===== src/rtl/control_unit_mc_if.sv =====
// Bus bundle between the multi-cycle control unit and its memory/datapath.
// The master modport is the control unit's view of the bus.
interface control_unit_mc_if #(
  parameter int IW    = 16,
  parameter int OPW   = 5,
  parameter int RW    = 4,
  parameter int OFFW  = 10,
  parameter int CNT_W = 16
);
  logic [IW-1:0]    instruction;
  logic             inst_ack;
  logic             zero_flag;
  logic             run;
  logic             inst_req;
  logic             en_pc_2;
  logic             branch_en;
  logic             pc_inc;
  logic [OFFW-1:0]  pc_offset;
  logic [OPW-1:0]   op_code;
  logic [RW-1:0]    src_reg;
  logic [RW-1:0]    dst_reg;
  logic [RW-1:0]    wr_reg;
  logic             wr_en;
  logic [6:0]       fsm_state;
  logic             halted;
  logic             fetch_err;
  logic [CNT_W-1:0] instr_count;

  modport master (
    input  instruction, inst_ack, zero_flag, run,
    output inst_req, en_pc_2, branch_en, pc_inc, pc_offset, op_code, src_reg,
           dst_reg, wr_reg, wr_en, fsm_state, halted, fetch_err, instr_count
  );

  modport slave (
    output instruction, inst_ack, zero_flag, run,
    input  inst_req, en_pc_2, branch_en, pc_inc, pc_offset, op_code, src_reg,
           dst_reg, wr_reg, wr_en, fsm_state, halted, fetch_err, instr_count
  );
endinterface


===== src/rtl/control_unit_mc.sv =====
// Parametrised multi-cycle control unit: fetch/decode/read/exec/write-back
// sequencer with branch, NOP, HALT/resume, fetch timeout and retire counter.
module control_unit_mc #(
  parameter int             IW      = 16,
  parameter int             OPW     = 5,
  parameter int             RW      = 4,
  parameter int             OFFW    = 10,
  parameter logic [OPW-1:0] OP_NOP  = '0,
  parameter logic [OPW-1:0] OP_JMP  = 5'h10,
  parameter logic [OPW-1:0] OP_BZ   = 5'h11,
  parameter logic [OPW-1:0] OP_CMP  = 5'h0E,
  parameter logic [OPW-1:0] OP_HALT = 5'h1F,
  parameter int             TMO_W   = 4,
  parameter int             CNT_W   = 16
) (
  input logic                clk,
  input logic                rst,
  control_unit_mc_if.master  bus
);

  typedef enum logic [6:0] {
    S_FETCH  = 7'b0000001,
    S_INC    = 7'b0000010,
    S_DECODE = 7'b0000100,
    S_READ   = 7'b0001000,
    S_EXEC   = 7'b0010000,
    S_WB     = 7'b0100000,
    S_HALT   = 7'b1000000
  } state_t;

  localparam logic [TMO_W-1:0] TMO_LAST = TMO_W'((2**TMO_W) - 2);

  state_t           state, state_nxt;
  logic [IW-1:0]    ir;
  logic [TMO_W-1:0] tmo;
  logic             err_q;
  logic [CNT_W-1:0] cnt;
  logic             zf_q;

  logic             ld_ir, tmo_inc, tmo_clr, set_err, clr_err, retire;
  logic [OPW-1:0]   op;
  logic             take_branch;

  assign op          = ir[IW-1 -: OPW];
  assign take_branch = (op == OP_JMP) || ((op == OP_BZ) && zf_q);

  always_comb begin
    state_nxt = state;
    ld_ir     = 1'b0;
    tmo_inc   = 1'b0;
    tmo_clr   = 1'b0;
    set_err   = 1'b0;
    clr_err   = 1'b0;
    retire    = 1'b0;
    case (state)
      S_FETCH: begin
        if (bus.inst_ack) begin
          ld_ir     = 1'b1;
          tmo_clr   = 1'b1;
          state_nxt = S_INC;
        end else if (tmo == TMO_LAST) begin
          // this wait cycle is the (2**TMO_W-1)-th without an ack
          set_err   = 1'b1;
          tmo_clr   = 1'b1;
          state_nxt = S_HALT;
        end else begin
          tmo_inc   = 1'b1;
        end
      end
      S_INC:    state_nxt = S_DECODE;
      S_DECODE: begin
        if (op == OP_HALT) begin
          retire    = 1'b1;
          state_nxt = S_HALT;
        end else if (op == OP_NOP) begin
          retire    = 1'b1;
          state_nxt = S_FETCH;
        end else begin
          state_nxt = S_READ;
        end
      end
      S_READ:   state_nxt = S_EXEC;
      S_EXEC: begin
        if ((op == OP_JMP) || (op == OP_BZ)) begin
          retire    = 1'b1;
          state_nxt = S_FETCH;
        end else begin
          state_nxt = S_WB;
        end
      end
      S_WB: begin
        retire    = 1'b1;
        state_nxt = S_FETCH;
      end
      S_HALT: begin
        if (bus.run) begin
          clr_err   = 1'b1;
          state_nxt = S_FETCH;
        end
      end
      default:  state_nxt = S_FETCH;
    endcase
  end

  always_ff @(posedge clk) begin
    if (!rst) begin
      state <= S_FETCH;
      ir    <= '0;
      tmo   <= '0;
      err_q <= 1'b0;
      cnt   <= '0;
      zf_q  <= 1'b0;
    end else begin
      state <= state_nxt;
      if (ld_ir)        ir    <= bus.instruction;
      if (tmo_clr)      tmo   <= '0;
      else if (tmo_inc) tmo   <= tmo + 1'b1;
      if (set_err)      err_q <= 1'b1;
      else if (clr_err) err_q <= 1'b0;
      if (retire)       cnt   <= cnt + 1'b1;
      // zero flag is captured entering EXEC so EXEC strobes stay register-driven
      if (state == S_READ) zf_q <= bus.zero_flag;
    end
  end

  assign bus.inst_req    = (state == S_FETCH);
  assign bus.en_pc_2     = (state == S_INC);
  assign bus.branch_en   = (state == S_EXEC) && take_branch;
  assign bus.pc_inc      = (state == S_INC) || ((state == S_EXEC) && take_branch);
  assign bus.pc_offset   = ir[OFFW-1:0];
  assign bus.op_code     = op;
  assign bus.dst_reg     = ir[IW-OPW-1 -: RW];
  assign bus.src_reg     = ir[IW-OPW-RW-1 -: RW];
  assign bus.wr_reg      = ir[IW-OPW-1 -: RW];
  assign bus.wr_en       = (state == S_WB) && (op != OP_CMP);
  assign bus.fsm_state   = state;
  assign bus.halted      = (state == S_HALT);
  assign bus.fetch_err   = err_q;
  assign bus.instr_count = cnt;

endmodule


===== src/flat_wrapper.sv =====
// flat-port wrapper written by rule: the top's interface ports become plain ports
module control_unit_mc_flat 
#(
  parameter int             IW      = 16,
  parameter int             OPW     = 5,
  parameter int             RW      = 4,
  parameter int             OFFW    = 10,
  parameter logic [OPW-1:0] OP_NOP  = '0,
  parameter logic [OPW-1:0] OP_JMP  = 5'h10,
  parameter logic [OPW-1:0] OP_BZ   = 5'h11,
  parameter logic [OPW-1:0] OP_CMP  = 5'h0E,
  parameter logic [OPW-1:0] OP_HALT = 5'h1F,
  parameter int             TMO_W   = 4,
  parameter int             CNT_W   = 16
)
  (clk, rst, bus_instruction, bus_inst_ack, bus_zero_flag, bus_run, bus_inst_req, bus_en_pc_2, bus_branch_en, bus_pc_inc, bus_pc_offset, bus_op_code, bus_src_reg, bus_dst_reg, bus_wr_reg, bus_wr_en, bus_fsm_state, bus_halted, bus_fetch_err, bus_instr_count);
  control_unit_mc_if #(.IW(IW), .OPW(OPW), .RW(RW), .OFFW(OFFW), .CNT_W(CNT_W)) bus_i ();
  input logic clk;
  input logic rst;
  input wire logic [$bits(bus_i.instruction)-1:0] bus_instruction;
  input wire logic [$bits(bus_i.inst_ack)-1:0] bus_inst_ack;
  input wire logic [$bits(bus_i.zero_flag)-1:0] bus_zero_flag;
  input wire logic [$bits(bus_i.run)-1:0] bus_run;
  output wire logic [$bits(bus_i.inst_req)-1:0] bus_inst_req;
  output wire logic [$bits(bus_i.en_pc_2)-1:0] bus_en_pc_2;
  output wire logic [$bits(bus_i.branch_en)-1:0] bus_branch_en;
  output wire logic [$bits(bus_i.pc_inc)-1:0] bus_pc_inc;
  output wire logic [$bits(bus_i.pc_offset)-1:0] bus_pc_offset;
  output wire logic [$bits(bus_i.op_code)-1:0] bus_op_code;
  output wire logic [$bits(bus_i.src_reg)-1:0] bus_src_reg;
  output wire logic [$bits(bus_i.dst_reg)-1:0] bus_dst_reg;
  output wire logic [$bits(bus_i.wr_reg)-1:0] bus_wr_reg;
  output wire logic [$bits(bus_i.wr_en)-1:0] bus_wr_en;
  output wire logic [$bits(bus_i.fsm_state)-1:0] bus_fsm_state;
  output wire logic [$bits(bus_i.halted)-1:0] bus_halted;
  output wire logic [$bits(bus_i.fetch_err)-1:0] bus_fetch_err;
  output wire logic [$bits(bus_i.instr_count)-1:0] bus_instr_count;
  assign bus_i.instruction = bus_instruction;
  assign bus_i.inst_ack = bus_inst_ack;
  assign bus_i.zero_flag = bus_zero_flag;
  assign bus_i.run = bus_run;
  assign bus_inst_req = bus_i.inst_req;
  assign bus_en_pc_2 = bus_i.en_pc_2;
  assign bus_branch_en = bus_i.branch_en;
  assign bus_pc_inc = bus_i.pc_inc;
  assign bus_pc_offset = bus_i.pc_offset;
  assign bus_op_code = bus_i.op_code;
  assign bus_src_reg = bus_i.src_reg;
  assign bus_dst_reg = bus_i.dst_reg;
  assign bus_wr_reg = bus_i.wr_reg;
  assign bus_wr_en = bus_i.wr_en;
  assign bus_fsm_state = bus_i.fsm_state;
  assign bus_halted = bus_i.halted;
  assign bus_fetch_err = bus_i.fetch_err;
  assign bus_instr_count = bus_i.instr_count;
  control_unit_mc #(.IW(IW), .OPW(OPW), .RW(RW), .OFFW(OFFW), .OP_NOP(OP_NOP), .OP_JMP(OP_JMP), .OP_BZ(OP_BZ), .OP_CMP(OP_CMP), .OP_HALT(OP_HALT), .TMO_W(TMO_W), .CNT_W(CNT_W)) u_core (.clk(clk), .rst(rst), .bus(bus_i));
endmodule

===== config.mk =====
export PLATFORM = asap7
export DESIGN_NAME = control_unit_mc_flat
export DESIGN_NICKNAME = d
export VERILOG_FILES = /design/src/rtl/control_unit_mc_if.sv /design/src/rtl/control_unit_mc.sv /design/src/flat_wrapper.sv
export SDC_FILE = /design/constraint.sdc
export NUM_CORES = 1
export LEC_CHECK = 0
export BUFFER_PORTS_ARGS = -buffer_cell BUFx4_ASAP7_75t_R
export CAP_MARGIN = 40
export CORE_ASPECT_RATIO = 1.1
export CORE_MARGIN = 1
export CORE_UTILIZATION = 52
export CORNER = BC
export CTS_CLUSTER_DIAMETER = 40
export DETAILED_ROUTE_END_ITERATION = 7
export GPL_ROUTABILITY_DRIVEN = 0
export HOLD_SLACK_MARGIN = 5.0
export PLACE_DENSITY = 0.87
export SYNTH_ARGS = -nofsm -noshare
export SYNTH_HDL_FRONTEND = slang
export SYNTH_SLANG_ARGS = --single-unit

===== constraint.sdc =====
# times in ps, capacitances in fF
create_clock -name clk -period 224 [get_ports clk]
set_input_delay 33.6 -clock clk [delete_from_list [all_inputs] [get_ports clk]]
set_output_delay 33.6 -clock clk [all_outputs]
set_load 2 [all_outputs]

===== asap7_excerpts/config.mk =====
# From asap7/config.mk (excerpt)
# A value set with ?= is a default, which the design's own settings replace.
export DONT_USE_CELLS          = *x1p*_ASAP7* *xp*_ASAP7*
export DONT_USE_CELLS          += SDF* ICG*
export PLACE_DENSITY ?= 0.60
export MIN_ROUTING_LAYER       ?= M2
export MIN_CLK_ROUTING_LAYER   ?= M4
export MAX_ROUTING_LAYER       ?= M7

===== asap7_excerpts/tech.lef =====
# From asap7/lef/asap7_tech_1x_201209.lef (excerpt)
LAYER M2
  TYPE ROUTING ;
  DIRECTION HORIZONTAL ;
  WIDTH 0.018 ;
  PITCH 0.045 0.036 ;
END M2
LAYER M3
  TYPE ROUTING ;
  DIRECTION VERTICAL ;
  PITCH 0.036 ;
  WIDTH 0.018 ;
END M3
LAYER M4
  TYPE ROUTING ;
  DIRECTION HORIZONTAL ;
  PITCH 0.048 ;
  WIDTH 0.024 ;
END M4
LAYER M5
  TYPE ROUTING ;
  DIRECTION VERTICAL ;
  PITCH 0.048 ;
  WIDTH 0.024 ;
END M5
LAYER M6
  TYPE ROUTING ;
  DIRECTION HORIZONTAL ;
  PITCH 0.064 ;
  WIDTH 0.032 ;
END M6
LAYER M7
  TYPE ROUTING ;
  DIRECTION VERTICAL ;
  PITCH 0.064 ;
  WIDTH 0.032 ;
  TYPE ROUTING ;
  DIRECTION VERTICAL ;
END M7
# From asap7/lef/asap7sc7p5t_28_R_1x_220121a.lef (excerpt)
SITE asap7sc7p5t
  CLASS CORE ;
  SIZE 0.054 BY 0.270 ;
END asap7sc7p5t

===== asap7_excerpts/setRC.tcl =====
# From asap7/setRC.tcl (excerpt)
# Resistance in kohm and capacitance in fF, per um of wire. Final timing uses extracted values instead.
set_layer_rc -layer M2 -resistance 4.62311E-02 -capacitance 1.84542E-01
set_layer_rc -layer M3 -resistance 3.63251E-02 -capacitance 1.53955E-01
set_layer_rc -layer M4 -resistance 2.03083E-02 -capacitance 1.89434E-01
set_layer_rc -layer M5 -resistance 1.93005E-02 -capacitance 1.71593E-01
set_layer_rc -layer M6 -resistance 1.18619E-02 -capacitance 1.76146E-01
set_layer_rc -layer M7 -resistance 1.25311E-02 -capacitance 1.47030E-01
set_wire_rc -signal -resistance 3.23151E-02 -capacitance 1.73323E-01
set_wire_rc -clock -resistance 5.13971E-02 -capacitance 1.44549E-01

===== asap7_excerpts/cells.lib =====
/* An excerpt, not the whole library; the values are those that the flow read. Cells: for some kinds
   of gate, the type with the most instances after synthesis (run 1). It also covers part of the
   worst setup path after layout (run 1). Some of that path's arcs have their delay table, in full.
   Of an arc's conditions, only those that set its delay on the path are kept. Further tables are
   examples, with their first few index points only. All files have the units and conditions of the
   first. Other cells, attributes and tables are omitted. */
/* asap7/lib/NLDM/asap7sc7p5t_INVBUF_RVT_FF_nldm_220122.lib.gz */
library (asap7sc7p5t_INVBUF_RVT_FF_nldm_211120) {
  delay_model : table_lookup;
  capacitive_load_unit (1,ff);
  leakage_power_unit : "1pW";
  time_unit : "1ps";
  voltage_unit : "1V";
  nom_temperature : 0;
  nom_voltage : 0.77;
  operating_conditions (PVT_0P77V_0C) {
    process : 1;
    temperature : 0;
    voltage : 0.77;
  }
  lu_table_template (delay_template_7x7_x1) {
    variable_1 : input_net_transition;
    variable_2 : total_output_net_capacitance;
  }
  cell (BUFx2_ASAP7_75t_R) {
    area : 0.0729;
    leakage_power () {
      value : 86.9786;
    }
    pin (Y) {
      direction : output;
      function : "A";
      max_capacitance : 92.16;
    }
    pin (A) {
      direction : input;
      capacitance : 0.577042;
    }
  }
  cell (BUFx6f_ASAP7_75t_R) {
    area : 0.1458;
    pin (Y) {
      direction : output;
      function : "A";
      max_capacitance : 184.32;
      timing () {
        related_pin : "A";
        timing_sense : positive_unate;
        timing_type : combinational;
        cell_rise (delay_template_7x7_x1) {
          index_1 ("5, 10, 20, 40, 80, 160, 320");
          index_2 ("2.88, 5.76, 11.52, 23.04, 46.08, 92.16, 184.32");
          values ( \
            "11.1796, 12.8783, 15.8158, 21.211, 31.6714, 52.4367, 93.878", \
            "12.7552, 14.4453, 17.3573, 22.7503, 33.1754, 54.0266, 95.4381", \
            "15.2904, 17.0001, 19.9247, 25.3504, 35.7968, 56.5456, 97.9057", \
            "18.7636, 20.5212, 23.5191, 28.9429, 39.4394, 60.216, 101.649", \
            "23.2679, 25.1298, 28.2278, 33.6601, 44.03, 64.9119, 106.453", \
            "28.7549, 30.8306, 34.1025, 39.6278, 50.11, 70.8639, 112.367", \
            "34.8474, 37.2272, 40.9109, 46.8083, 57.3144, 77.7961, 119.399" \
          );
        }
      }
    }
    pin (A) {
      direction : input;
      capacitance : 1.33316;
    }
  }
  cell (INVx1_ASAP7_75t_R) {
    area : 0.04374;
    leakage_power () {
      value : 32.6162;
    }
    pin (Y) {
      direction : output;
      function : "!A";
      max_capacitance : 46.08;
    }
    pin (A) {
      direction : input;
      capacitance : 0.683716;
    }
  }
}
/* asap7/lib/NLDM/asap7sc7p5t_OA_RVT_FF_nldm_211120.lib.gz */
library (asap7sc7p5t_OA_RVT_FF_nldm_211120) {
  lu_table_template (delay_template_7x7_x1) {
    variable_1 : input_net_transition;
    variable_2 : total_output_net_capacitance;
  }
  cell (OA211x2_ASAP7_75t_R) {
    area : 0.11664;
    leakage_power () {
      value : 109.87;
    }
    pin (Y) {
      direction : output;
      function : "(A1 * B * C) + (A2 * B * C)";
      max_capacitance : 92.16;
      timing () {
        related_pin : "C";
        timing_sense : positive_unate;
        timing_type : combinational;
        when : "(A1 * !A2 * B)";
        cell_rise (delay_template_7x7_x1) {
          index_1 ("5, 10, 20, 40, 80, 160, 320");
          index_2 ("1.44, 2.88, 5.76, 11.52, 23.04, 46.08, 92.16");
          values ( \
            "20.1835, 23.0649, 27.8431, 36.1717, 51.6975, 82.0928, 142.643", \
            "20.9652, 23.8461, 28.6242, 36.9499, 52.4882, 82.8829, 143.434", \
            "22.3236, 25.1895, 29.9572, 38.2883, 53.8233, 84.2175, 144.767", \
            "24.4322, 27.3578, 32.189, 40.579, 56.1296, 86.5249, 147.072", \
            "27.3216, 30.3027, 35.2311, 43.6809, 59.3364, 89.784, 150.368", \
            "30.6664, 33.7956, 38.8973, 47.5049, 63.2031, 93.6622, 154.339", \
            "32.2496, 35.7184, 41.1162, 50.001, 65.8788, 96.4261, 157.123" \
          );
        }
      }
    }
    pin (A1) {
      direction : input;
      capacitance : 0.541166;
    }
    pin (A2) {
      direction : input;
      capacitance : 0.570419;
    }
    pin (B) {
      direction : input;
      capacitance : 0.437017;
    }
    pin (C) {
      direction : input;
      capacitance : 0.447261;
    }
  }
}
/* asap7/lib/NLDM/asap7sc7p5t_SEQ_RVT_FF_nldm_220123.lib */
library (asap7sc7p5t_SEQ_RVT_FF_nldm_220123) {
  lu_table_template (delay_template_7x7) {
    variable_1 : input_net_transition;
    variable_2 : total_output_net_capacitance;
  }
  power_lut_template (passive_power_template_7x1) {
    variable_1 : input_transition_time;
  }
  cell (DFFHQNx1_ASAP7_75t_R) {
    area : 0.2916;
    leakage_power () {
      value : 150.698;
    }
    pin (QN) {
      direction : output;
      function : "IQN";
      max_capacitance : 46.08;
      timing () {
        related_pin : "CLK";
        timing_sense : non_unate;
        timing_type : rising_edge;
        cell_rise (delay_template_7x7) {
          index_1 ("5, 10, 20, 40, 80, 160, 320");
          index_2 ("0.72, 1.44, 2.88, 5.76, 11.52, 23.04, 46.08");
          values ( \
            "33.7549, 37.0862, 42.5329, 51.6495, 67.6078, 98.0141, 158.312", \
            "35.3278, 38.6193, 44.0722, 53.2093, 69.1807, 99.5755, 159.863", \
            "37.8917, 41.225, 46.6707, 55.7888, 71.7458, 102.15, 162.447", \
            "41.5975, 44.9369, 50.3807, 59.4977, 75.4545, 105.863, 166.15", \
            "46.4214, 49.7606, 55.2055, 64.3239, 80.2705, 110.691, 170.977", \
            "52.6827, 56.0193, 61.4665, 70.5944, 86.5556, 116.977, 177.287", \
            "60.1412, 63.481, 68.9239, 78.0464, 94.0076, 124.42, 184.711" \
          );
        }
      }
    }
    pin (CLK) {
      direction : input;
      capacitance : 0.52201;
      internal_power () {
        when : "(!D * !QN)";
        fall_power (passive_power_template_7x1) {
          index_1 ("5, 10, 20");
          values ( \
            "0.729938, 0.724046, 0.718802" \
          );
        }
      }
    }
    pin (D) {
      direction : input;
      capacitance : 0.62135;
    }
    ff (IQN,IQNN) {
      clocked_on : "CLK";
      next_state : "!D";
    }
  }
}

# After elaboration in Yosys (flattened, before gate mapping)
# Index checks and enable logic that the tools add are counted.
# W data, S select, Z words.
[op_classes]
n_addsub = 2
n_eq_ne = 14
mux = 25
n_bitwise = 1
n_reduce_logical = 10
[op_table]
columns = ["op", "n"]
rows = [
  ["$pmux W7 S6", 1],
  ["$mux W7", 4],
  ["$mux W1", 17],
  ["$add A16 B1 Y16 const B", 1],
  ["$eq A5 B5 Y1 const B", 3],
  ["$eq A7 B1 Y1 const B", 1],
  ["$eq A7 B2 Y1 const B", 1],
  ["$eq A7 B3 Y1 const B", 1],
  ["$eq A7 B4 Y1 const B", 1],
  ["$eq A7 B5 Y1 const B", 1],
  ["$eq A7 B6 Y1 const B", 1],
  ["$eq A7 B7 Y1 const B", 1],
  ["$mux W6", 1],
  ["$logic_not A5 Y1", 1],
  ["$ne A5 B4 Y1 const B", 1],
  ["$add A4 B1 Y4 const B", 1],
  ["$eq A4 B4 Y1 const B", 1],
  ["$mux W4", 1],
  ["$logic_and A1 B1 Y1", 3],
  ["$logic_or A1 B1 Y1", 3],
  ["$ne A3 B2 Y1 const B", 1],
  ["$pmux W1 S3", 1],
  ["$ne A2 B2 Y1 const B", 1],
  ["$reduce_and A2 Y1", 1],
  ["3 further kinds", 3],
]
[word_totals]
regBits = 45
wordCells = 58

# Longest topological paths before layout
# Gate-level depths: netlist (run 1).
[logic_depth]
word_depth = 5
depth_mapped = 7

# Worst setup path before layout (run 1)
# No wires, ideal clock.
[synth_path]
kind = "register to register"
start = "register u_core.state[0] (netlist: u_core.bus.fsm_state[0])"
end = "register u_core.cnt[15] (netlist: u_core.bus.instr_count[15])"
setup_time_ps = 15.2
arrival_ps = 191.4
path_slack_ps = 17.4
stages_incl_launch_ff = 8
path_buffers = 1
period_less_slack_ps = 206.6
path_cell_list = "DFFHQNx1 > AND3x1 > AND5x2 > AOI22x1 > AND2x4 > BUFx12f > OAI21x1 > AND3x2"
[synth_between]
elab_chain_len = 2
[synth_lines]
columns = ["item", "line", "source"]
rows = [
  ["start, declared", "control_unit_mc.sv:33", "state_t state, state_nxt;"],
  ["start signal, assigned", "control_unit_mc.sv:114", "state <= state_nxt;"],
  ["$eq A7 B6 Y1 (tied with other cells)", "control_unit_mc.sv:55", "case (state)"],
  ["$pmux W1 S3 *", "control_unit_mc.sv:55", ""],
  ["end signal, assigned", "control_unit_mc.sv:120", "if (retire) cnt <= cnt + 1'b1;"],
  ["end, declared", "control_unit_mc.sv:37", "logic [CNT_W-1:0] cnt;"],
]
# Every way passes the cells marked *; elsewhere a longest branch is shown, timed or not.
# A chain may end at the register's enable or synchronous reset.

# Worst setup path in the final report (run 1)
[layout_path]
start = "register u_core.state[3] (netlist: u_core.bus.fsm_state[3])"
end = "output port bus_pc_inc"
[layout_between]
elab_chain_len = 3
[layout_lines]
columns = ["item", "line", "source"]
rows = [
  ["$eq A7 B5 Y1", "control_unit_mc.sv:129", "assign bus.pc_inc = (state == S_INC) || ((state == S_EXEC) && take_branch);"],
  ["$logic_and A1 B1 Y1", "control_unit_mc.sv:129", ""],
  ["$logic_or A1 B1 Y1 *", "control_unit_mc.sv:129", ""],
  ["end, declared", "flat_wrapper.sv:27", "output wire logic [$bits(bus_i.pc_inc)-1:0] bus_pc_inc;"],
]
# Marks and branches as above.

# Use of the excerpt's cells after synthesis (run 1)
[synth_cells_by_type]
columns = ["cell_type", "n", "area_um2"]
rows = [
  ["INVx1", 51, 2.231],
  ["DFFHQNx1", 45, 13.122],
  ["BUFx2", 23, 1.677],
  ["OA211x2", 21, 2.449],
  ["other types (25)", 125, 13.224],
  ["all cells", 265, 32.703],
]

# Worst setup path after layout (run 1), arc by arc
# With extracted wires. A load is pins plus wire; the timer also models wire resistance, so a delay can differ from the table's value at that load.
[layout_path_start]
kind = "register to output"
launch_clk_at_ps = 41.9
[layout_arcs]
columns = ["cell_type", "pins", "edges", "input_wire_delay_ps", "in_slew_ps", "fanout", "load_cap_fF", "cell_delay_ps", "out_arrival_ps"]
rows = [
  ["DFFHQNx1", "CLK->QN", "rise->rise", 0.0, 33.0, 3, 2.47, 47.5, 89.4],
  ["AND5x1", "D->Y", "rise->rise", 0.1, 23.7, 2, 2.21, 35.5, 125.0],
  ["AND3x4", "A->Y", "rise->rise", 0.3, 20.7, 2, 1.72, 22.0, 147.3],
  ["OA211x2", "C->Y", "rise->rise", 0.2, 8.5, 2, 1.60, 21.0, 168.5],
  ["OR2x2", "B->Y", "rise->rise", 0.2, 10.8, 1, 1.39, 15.2, 183.8],
  ["BUFx6f", "A->Y", "rise->rise", 0.1, 8.1, 1, 2.12, 11.7, 195.6],
]
[layout_capture]
arrival_ps = 195.8
required_time_ps = 190.4
path_slack_ps = -5.4

==> results.md, run 1 <==
- IO Pins: 78
- Die height: 10.3 um
- LEAKAGE: 28.8 nW
- Worst min path class: in -> reg
- TritonCTS Buffers: 5
- Htree depth: 2
- Largest net degree at the start of global routing: 38
- Routed vias: 2,561
- Peak Freq: 4.36 GHz
- Top cell type's share of synthesized area: 40.1%
- Max-slew violations: 0
- Drt wl/cell: 1.66 um
- Flop2flop setup slack: 5 ps
- Port buffer count: 77
- Top cells by area, synth: DFFHQNx1 40%, OA211x2 7.5%, INVx1 6.8%
- CP peak stage delay: 47 ps
- Wire length on M2: 230 um
- Post-layout nets: 362
- Violated checks: negative setup slack
- WP buf/inv: 1
- Wire length on M3: 326 um
- WL M4: 81 um
- Clock slew seen by the registers of the worst setup and hold paths: 36 ps
- Sequential fraction of design power: 46.0%
- Slew headroom: 74.4%
- Asr flop ratio synth: 0%
- Via density per instance: 6.37
- RSZ-0062 raised after global routing: true
- Synth cell count leaders: 51 x INVx1, 45 x DFFHQNx1, 23 x BUFx2, 21 x AO21x1, 21 x OA211x2
- First-pass GRT wire length: 1070 um
- Worst Skew: 4.68 ps
- Clock sinks: 45
- Initial Utilization: 53.8%
- Routed Antenna Nets: 0
- Top-count cell post-synth: INVx1
- Predominant post-synthesis flop cell: DFFHQNx1
- TritonCTS clock tree: built
- Initial DRC count: 63
- Area delta synth->final: 31.3%
- Arrival @ worst endpoint: 196 ps
- Cell breakdown of the critical path: AND5x1, AND3x4, OA211x2, OR2x2, BUFx6f
- Final setup fails: 1
- Share of cells above drive strength 1: 45.3%
- Clk buf depth: 2
- Post-Syn Instances: 265
- DRC violations left: 0
- Yosys reg bits: 45
- Die Area: 98.6 um^2
- Clock Latency Late Sink: 43 ps
- Dominant cell type by area after synthesis: DFFHQNx1
- Placed inst area: 41.0 um^2
- P_int: 0.517 mW
- Crit Path Class: reg -> out
- Critical path launch point type: flop
- Sw frac: 31.8%
- Clk root buf: BUFx2
- Core ar.: 60.8 um^2
- Switching power: 0.242 mW
- CP top delay family: simple AND/OR/NAND/NOR gates
- Clock share of power: 20.9%
- Fin. Hold Viols: 0
- Crit Path Max Fanout: 3
- Synth warn: 1
- Worst Path Required: 190 ps
- Power density cells: 17,700 mW/mm^2
- Worst-Margin Slew: 82.0 ps
- Estimated wirelength of the detail-placed design: 509 um
- All-Layer GR Usage: 8.47%
- Synth unique cells: 29
- Chip width: 9.56 um
- MaxCap Viol Count: 0
- Mapped Avg Cell Area: 0.123 um^2
- Sequential area share after synthesis: 40.1%
- Routed wire length: 667 um
- Antenna Diode Count: 0
- Status: complete, but fails checks
- Filler cell count: 312
- Number of hold buffers added after CTS: 0
- Combinational share of power: 33.2%
- Synth Cell Area: 32.7 um^2
- Rows: 30
- Remaining global-route overflow: 0
- Mapped Nets: 286
- Shortest period the worst path allows: 229 ps
- Worst Setup Slack, final: -5.40 ps
- CP Capture Type: output port
- Crit-path slowest cell: DFFHQNx1
- Total power: 0.759 mW
- Finished Cell Area: 43.0 um^2
- Vias in the first global route: 2,414
- VDD IR max: 3.68 mV
- Drt first pass iters: 4
- Final period utilization: 102%
[sequential cells by signal (all words and copies together), names as in the netlist]
register	flops
u_core.tmo	4
u_core.bus.fetch_err	1
u_core.bus.fsm_state	7
u_core.ir	16
u_core.zf_q	1
u_core.bus.instr_count	16
[routing by layer]
metal  share of wire (%)  vias up  GRT usage [%]
M6                     0        0              0
M4                    12       43           4.89
M5                   4.2        0           3.30
M1                     -     1027              -
M3                    49      180           16.6
M2                    34     1311           16.7
M7                     0        -              0
[worst paths after layout]
kind | startpoint | to | cells after the start
worst max-delay path | u_core.bus.fsm_state[3] | bus_pc_inc | 5
worst min-delay path | bus_instruction[3] | u_core.ir[3] | 2
worst max register to register | u_core.bus.fsm_state[1] | u_core.bus.instr_count[0] | 7
worst min register to register | u_core.bus.instr_count[14] | u_core.bus.instr_count[14] | 1
[what timing repair did]
| item | 4_1_cts | 5_1_grt |
|---|---|---|
| setup endpoints to repair | 3 | 8 |
| resized for setup | 7 | 3 |
| setup buffers | 7 | 2 |
| pin swaps | 5 | 2 |
[metrics by stage]
stage	std cells	setup WS (ps)	utilization [%]	hold slack [ps]	TNS, ps
after floorplan	265	17.4	-	37.0	0
after global placement	385	13.8	67.4	38.8	0
after detailed placement	385	10.5	67.4	39.0	0
after CTS	400	-5.23	70.2	11.5	-5.23
after global routing	402	-11.4	70.6	9.02	-17.0
final	402	-5.40	70.6	12.3	-5.40
[area by class of cell]
class / count / area, um^2 / share of cell area (%)
multi-input combinational: 144 / 15.5 / 36.0
sequential: 45 / 13.1 / 30.5
timing repair buffer: 94 / 9.51 / 22.1
clock inverter: 3 / 0.510 / 1.19
clock buffer: 5 / 0.365 / 0.849
tap: 60 / 1.75 / 4.07
inverter: 51 / 2.23 / 5.19
[power by group through the flow]
stage / Sequential, mW / Combinational [mW] / Clock, mW
2_1_floorplan: 0.361 / 0.161 / 0
3_3_place_gp: 0.362 / 0.232 / 0
3_5_place_dp: 0.362 / 0.234 / 0
4_1_cts: 0.349 / 0.250 / 0.160
5_1_grt: 0.350 / 0.260 / 0.169
6_report: 0.349 / 0.252 / 0.158
[logic make-up after synthesis]
kind of cell              Yosys count  share of synthesized area [%]
AOI/OAI and AO/OA                  64                           21.0
and+or+nand+nor                    73                           22.3
buffers and inverters              76                           13.0
xor gates and xnor gates            7                           3.57
DFF                                45                           40.1
[worst register-to-register path: cells and delay by family, from the launching register on]
family,cells,stage delay (ps)
and+or+nand+nor,4,104
DFF,1,44
xor gates and xnor gates,1,25
AOI/OAI and AO/OA,1,23
buffers and inverters,1,17
[layout by cell type, fill, tap and decap left out, types with 4 or more instances in the layout]
cell type,n
OR2x2,8
AOI21x1,6
AO21x1,21
AND4x1,7
AND3x2,4
DFFHQNx1,45
BUFx2,5
AND3x1,9
INVx1,51
NAND2x1,4
BUFx3,16
XNOR2x2,4
OR3x1,12
OA211x2,21
OAI21x1,12
AND2x2,8
OR4x1,4
BUFx4,74
Power figures use the tool's default switching activity.
==> run 2, diff against run 1 <==
==> constraint.sdc (replaced) <==
# times in ps, capacitances in fF
create_clock -name clk -period 224 [get_ports clk]
set_input_delay 22.4 -clock clk [delete_from_list [all_inputs] [get_ports clk]]
set_output_delay 22.4 -clock clk [all_outputs]
set_load 2 [all_outputs]
==> run 2 against run 1 <==
Critical path type is now reg -> reg. The flow now finishes without violations. Worst hold slack worse by 4.7 ps. Wire length is 6.9% higher. Non-clock buffer count is 18 higher.
==> results.md, run 2 (synthesized netlist as in run 1, its figures left out) <==
- Status: complete, no violations
- Placed inst area: 40.9 um^2
- Rows: 30
- CP Capture Type: flop
- Clock sinks: 45
- Slew headroom: 75.0%
- Routed wire length: 713 um
- Initial DRC count: 64
- CP peak stage delay: 49 ps
- Wire length on M2: 241 um
- Clock Latency Late Sink: 41 ps
- Clock slew seen by the registers of the worst setup and hold paths: 30 ps
- Final period utilization: 98.6%
- IO Pins: 78
- Share of cells above drive strength 1: 48.3%
- Max-slew violations: 0
- Crit-path slowest cell: DFFHQNx1
- Cell breakdown of the critical path: BUFx3, BUFx3, BUFx3, AND5x2, AOI22x1, AND2x6, XNOR2x2, AND2x2
- Final setup fails: 0
- Worst min path class: in -> reg
- CP top delay family: simple AND/OR/NAND/NOR gates
- Largest net degree at the start of global routing: 38
- Antenna Diode Count: 0
- Vias in the first global route: 2,588
- Clock share of power: 21.3%
- WP buf/inv: 3
- Crit path top cell by count: BUFx3
- TritonCTS Buffers: 5
- Power density cells: 17,300 mW/mm^2
- Shortest period the worst path allows: 221 ps
- WL M4: 91 um
- Arrival @ worst endpoint: 254 ps
- Finished Cell Area: 44.3 um^2
- Worst-Margin Slew: 79.9 ps
- Worst Skew: 3.84 ps
- Clk root buf: BUFx2
- Peak Freq: 4.53 GHz
- Worst Path Required: 257 ps
- Crit Path Max Fanout: 8
- Htree depth: 2
- Area delta synth->final: 35.5%
- Post-layout nets: 381
- Die height: 10.3 um
- All-Layer GR Usage: 8.94%
- TritonCTS clock tree: built
- First-pass GRT wire length: 1150 um
- Filler cell count: 289
- Via density per instance: 6.43
- Estimated wirelength of the detail-placed design: 514 um
- Chip width: 9.56 um
- Combinational share of power: 33.1%
- Crit Path Class: reg -> reg
- Port buffer count: 77
- Setup_tns: 0 ps
- Switching power: 0.227 mW
- Routed vias: 2,701
- Reg2reg path depth: 8
- Wire length on M3: 351 um
- Min-delay src: bus_inst_ack
- Flop2flop setup slack: 3 ps
- Critical R2R Launch: u_core.bus.fsm_state[3]
- Drt first pass iters: 4
- VDD IR max: 3.82 mV
- Sw frac: 29.7%
- Routed Antenna Nets: 0
- LEAKAGE: 30.2 nW
- Drt wl/cell: 1.70 um
- P_int: 0.539 mW
- Core ar.: 60.8 um^2
- Die Area: 98.6 um^2
- Remaining global-route overflow: 0
- Critical path launch point type: flop
- Most common cell after layout, fill and taps aside: BUFx4
- Most frequent cells in the layout: 77 x BUFx4, 51 x INVx1, 45 x DFFHQNx1
- MaxCap Viol Count: 0
- Worst Hold Depth: 2
- Hold Crit Endpoint: u_core.bus.fsm_state[1]
- Sequential fraction of design power: 45.6%
- DRC violations left: 0
- FF-to-FF End: u_core.bus.instr_count[0]
- Initial Utilization: 53.8%
- Clk buf depth: 2
- Fin. Hold Viols: 0
## run 2: cell count changes in the layout (fill, tap and decap cells not counted), sizes merged
cell	before	now
BUF	99	118
AND2	10	11
CKINVDC	1	0
INV	53	52
## run 2: final cells by class
type	count	area [um^2]	share of cell area [%]
clock buffer	6	0.598	1.35
clock inverter	1	0.0729	0.165
inverter	51	2.23	5.03
multi-input combinational	145	15.8	35.6
sequential	45	13.1	29.6
tap	60	1.75	3.95
timing repair buffer	112	10.7	24.3
## run 2: power groups by stage
stage | Sequential [mW] | Combinational [mW] | Clock [mW]
after floorplan | 0.361 | 0.161 | 0
after global placement | 0.362 | 0.229 | 0
after detailed placement | 0.362 | 0.230 | 0
after CTS | 0.349 | 0.251 | 0.164
after global routing | 0.351 | 0.263 | 0.173
final | 0.349 | 0.254 | 0.163
## run 2: repair_timing
action	in CTS	in global routing
hold buffers	16	0
cloned	0	1
setup buffers	6	6
pin swaps	2	6
gates resized for setup	4	2
setup endpoints to repair	2	13
hold endpoints to repair	16	0
## run 2: worst max path at each step
stage / from / endpoint / depth (start not counted)
6_report: u_core.bus.fsm_state[3] / u_core.bus.instr_count[0] / 8
5_1_grt: u_core.bus.fsm_state[3] / u_core.bus.instr_count[0] / 8
4_1_cts: u_core.bus.fsm_state[2] / bus_pc_inc / 5
3_5_place_dp: u_core.bus.fsm_state[0] / u_core.bus.instr_count[0] / 6
3_3_place_gp: u_core.bus.fsm_state[0] / u_core.bus.instr_count[0] / 6
2_1_floorplan: u_core.bus.fsm_state[0] / u_core.bus.instr_count[15] / 7
## run 2: per-layer routing
| layer | GRT usage, % | part of all wire [%] | vias to the layer above |
|---|---|---|---|
| M1 | - | - | 1065 |
| M4 | 4.68 | 13 | 47 |
| M2 | 18.0 | 34 | 1369 |
| M6 | 0 | 0 | 0 |
| M3 | 18.0 | 49 | 220 |
| M7 | 0 | 0 | - |
| M5 | 2.88 | 3.9 | 0 |
## run 2: worst register-to-register path: stages, from the launching register on
cell and delay, ps:
DFFHQNx1 49, BUFx3 17, BUFx3 12, BUFx3 12, AND5x2 33, AOI22x1 24, AND2x6 31, XNOR2x2 22
AND2x2 14
## run 2: metrics by stage
step | power [mW] | hold WS (ps) | utilization [%] | cells | setup slack, ps
4_1_cts | 0.764 | 6.45 | 71.7 | 413 | 1.03
3_5_place_dp | 0.593 | 39.1 | 67.3 | 384 | 7.25
3_3_place_gp | 0.590 | 38.8 | 67.3 | 384 | 14.0
6_report | 0.766 | 7.63 | 72.9 | 420 | 3.17
2_1_floorplan | 0.522 | 33.4 | - | 265 | 17.4
5_1_grt | 0.786 | 5.71 | 72.9 | 420 | -0.731
==> run 3, diff against run 2 <==
--- a/config.mk
+++ b/config.mk
@@ -15,7 +15,7 @@
 export DETAILED_ROUTE_END_ITERATION = 7
 export GPL_ROUTABILITY_DRIVEN = 0
 export HOLD_SLACK_MARGIN = 5.0
-export PLACE_DENSITY = 0.87
+export PLACE_DENSITY = 0.78
 export SYNTH_ARGS = -nofsm -noshare
 export SYNTH_HDL_FRONTEND = slang
 export SYNTH_SLANG_ARGS = --single-unit
==> run 3 against run 2 <==
Sequential share of layout area is 0.24 points higher. Die area stayed put. Cell count stayed put. Sequential cell count stayed put. Clock skew is 0.12 ps higher. Non-clock buffer count stayed put. Total power is 1.9% lower. Clock power is 9% lower. Critical path depth is 1 lower. Via count is 4.0% lower. Critical path type unchanged. Critical endpoint is now u_core.bus.instr_count[10]. Largest cell class unchanged. Largest power group unchanged. Highest routed layer unchanged.
==> results.md, run 3 (synthesized netlist as in run 1, its figures left out) <==
- Status: complete, no violations
- Slew headroom: 81.7%
- Via density per instance: 6.17
- Hold_ws: 6.65 ps
- Peak Freq: 4.59 GHz
- Initial Utilization: 53.8%
- Sequential fraction of design power: 46.4%
- Largest net degree at the start of global routing: 38
- Shortest period the worst path allows: 218 ps
- Worst-Margin Slew: 58.5 ps
- First-pass GRT wire length: 1100 um
- P_int: 0.526 mW
- Gr busiest metal: M2
- Final cell count without fillers: 420
- Die Area: 98.6 um^2
- Fin. Hold Viols: 0
- Final setup fails: 0
- Remaining global-route overflow: 0
- Clock Latency Late Sink: 41 ps
- RSZ-0062 raised after global routing: false
- Filler cell count: 303
- VDD IR max: 4.10 mV
- Drt wl/cell: 1.61 um
- Worst min path class: in -> reg
- Most common cell after layout, fill and taps aside: BUFx4
- M3 usage: 16.8%
- Clock slew seen by the registers of the worst setup and hold paths: 30 ps
- Core ar.: 60.8 um^2
- Crit Path Class: reg -> reg
- Power density cells: 17,100 mW/mm^2
- Worst Setup Slack, final: 6.10 ps
- Setup_tns: 0 ps
- Most frequent cells in the layout: 76 x BUFx4, 51 x INVx1, 45 x DFFHQNx1
- Chip width: 9.56 um
- All-Layer GR Usage: 8.50%
- Routed Antenna Nets: 0
- Placed Instances: 385
- Initial DRC count: 49
- Rows: 30
- Share of cells above drive strength 1: 48.1%
- Clock share of power: 19.8%
- MaxCap Viol Count: 0
- Critical path launch point type: flop
- Placed inst area: 41.0 um^2
- Antenna Diode Count: 0
- CP Capture Type: flop
- Post-Place Setup Slack: 11.6 ps
- Post-layout nets: 380
- Clk buf depth: 2
- Worst Skew: 3.96 ps
- Htree depth: 2
- LEAKAGE: 29.7 nW
- DRC violations left: 0
- IO Pins: 78
- Arrival @ worst endpoint: 247 ps
- Estimated wirelength of the detail-placed design: 503 um
- Util after Layout: 72.3%
- Area delta synth->final: 34.4%
- Routed vias: 2,593
- Max-slew violations: 0
- Clk root buf: BUFx2
- Crit Path Max Fanout: 16
- Sw frac: 30.1%
- Switching power: 0.226 mW
- M2 usage: 17.0%
- Routed wire length: 677 um
- Routing usage on M4: 4.93%
- Port buffer count: 77
- Finished Cell Area: 44.0 um^2
- Die height: 10.3 um
- Total power: 0.752 mW
- TritonCTS clock tree: built
- Clock sinks: 45
- TritonCTS Buffers: 5
- Vias in the first global route: 2,553
- Final period utilization: 97.3%
- Drt first pass iters: 4
- Worst Path Required: 253 ps
- Combinational share of power: 33.8%
==> run 3: cell count changes in the layout (fill, tap and decap cells not counted), sizes merged <==
cell / previous run / this run
BUF: 118 / 119
AND2: 11 / 10
==> run 3: cell type report <==
type / count / area, um^2 / share of cell area (%)
well taps: 60 / 1.75 / 3.98
flip-flops and latches: 45 / 13.1 / 29.9
multi-input cells: 144 / 15.5 / 35.2
clock buffers: 7 / 0.554 / 1.26
inverters: 51 / 2.23 / 5.07
clock inverters: 1 / 0.0729 / 0.166
repair buffers: 112 / 10.8 / 24.5
==> run 3: per-layer routing <==
layer | share of wire, % | wire length [um]
M2 | 35 | 240
M5 | 3.7 | 25
M6 | 0 | 0
M3 | 48 | 327
M4 | 12 | 83
M7 | 0 | 0
==> run 3: power by group through the flow <==
stage	registers, mW	logic [mW]	clock network [mW]
after global placement	0.362	0.231	0
final	0.349	0.254	0.149
after floorplan	0.361	0.161	0
after global routing	0.350	0.264	0.158
after CTS	0.349	0.251	0.150
after detailed placement	0.363	0.232	0
==> run 3: critical path, stage by stage (launching register included) <==
cell,delay (ps)
DFFHQNx1,44
BUFx3,18
AND3x1,21
AND5x2,35
AOI22x1,22
AND2x6,31
OR3x1,24
AOI21x1,9
==> run 3: worst paths after layout <==
kind                              start  cells past startpoint  slack (ps)                          to
min                        bus_inst_ack                      2           7     u_core.bus.fsm_state[1]
max reg2reg     u_core.bus.fsm_state[0]                      7           6  u_core.bus.instr_count[10]
min reg2reg  u_core.bus.instr_count[14]                      1          40  u_core.bus.instr_count[14]
max             u_core.bus.fsm_state[0]                      7           6  u_core.bus.instr_count[10]
==> run 3: timing repair <==
action	4_1_cts	5_1_grt
endpoints found under the hold margin	16	0
endpoints found under the setup margin	2	3
pin swaps	2	5
resized for setup	2	4
setup buffers	8	3
cloned	0	0
hold buffers	16	0
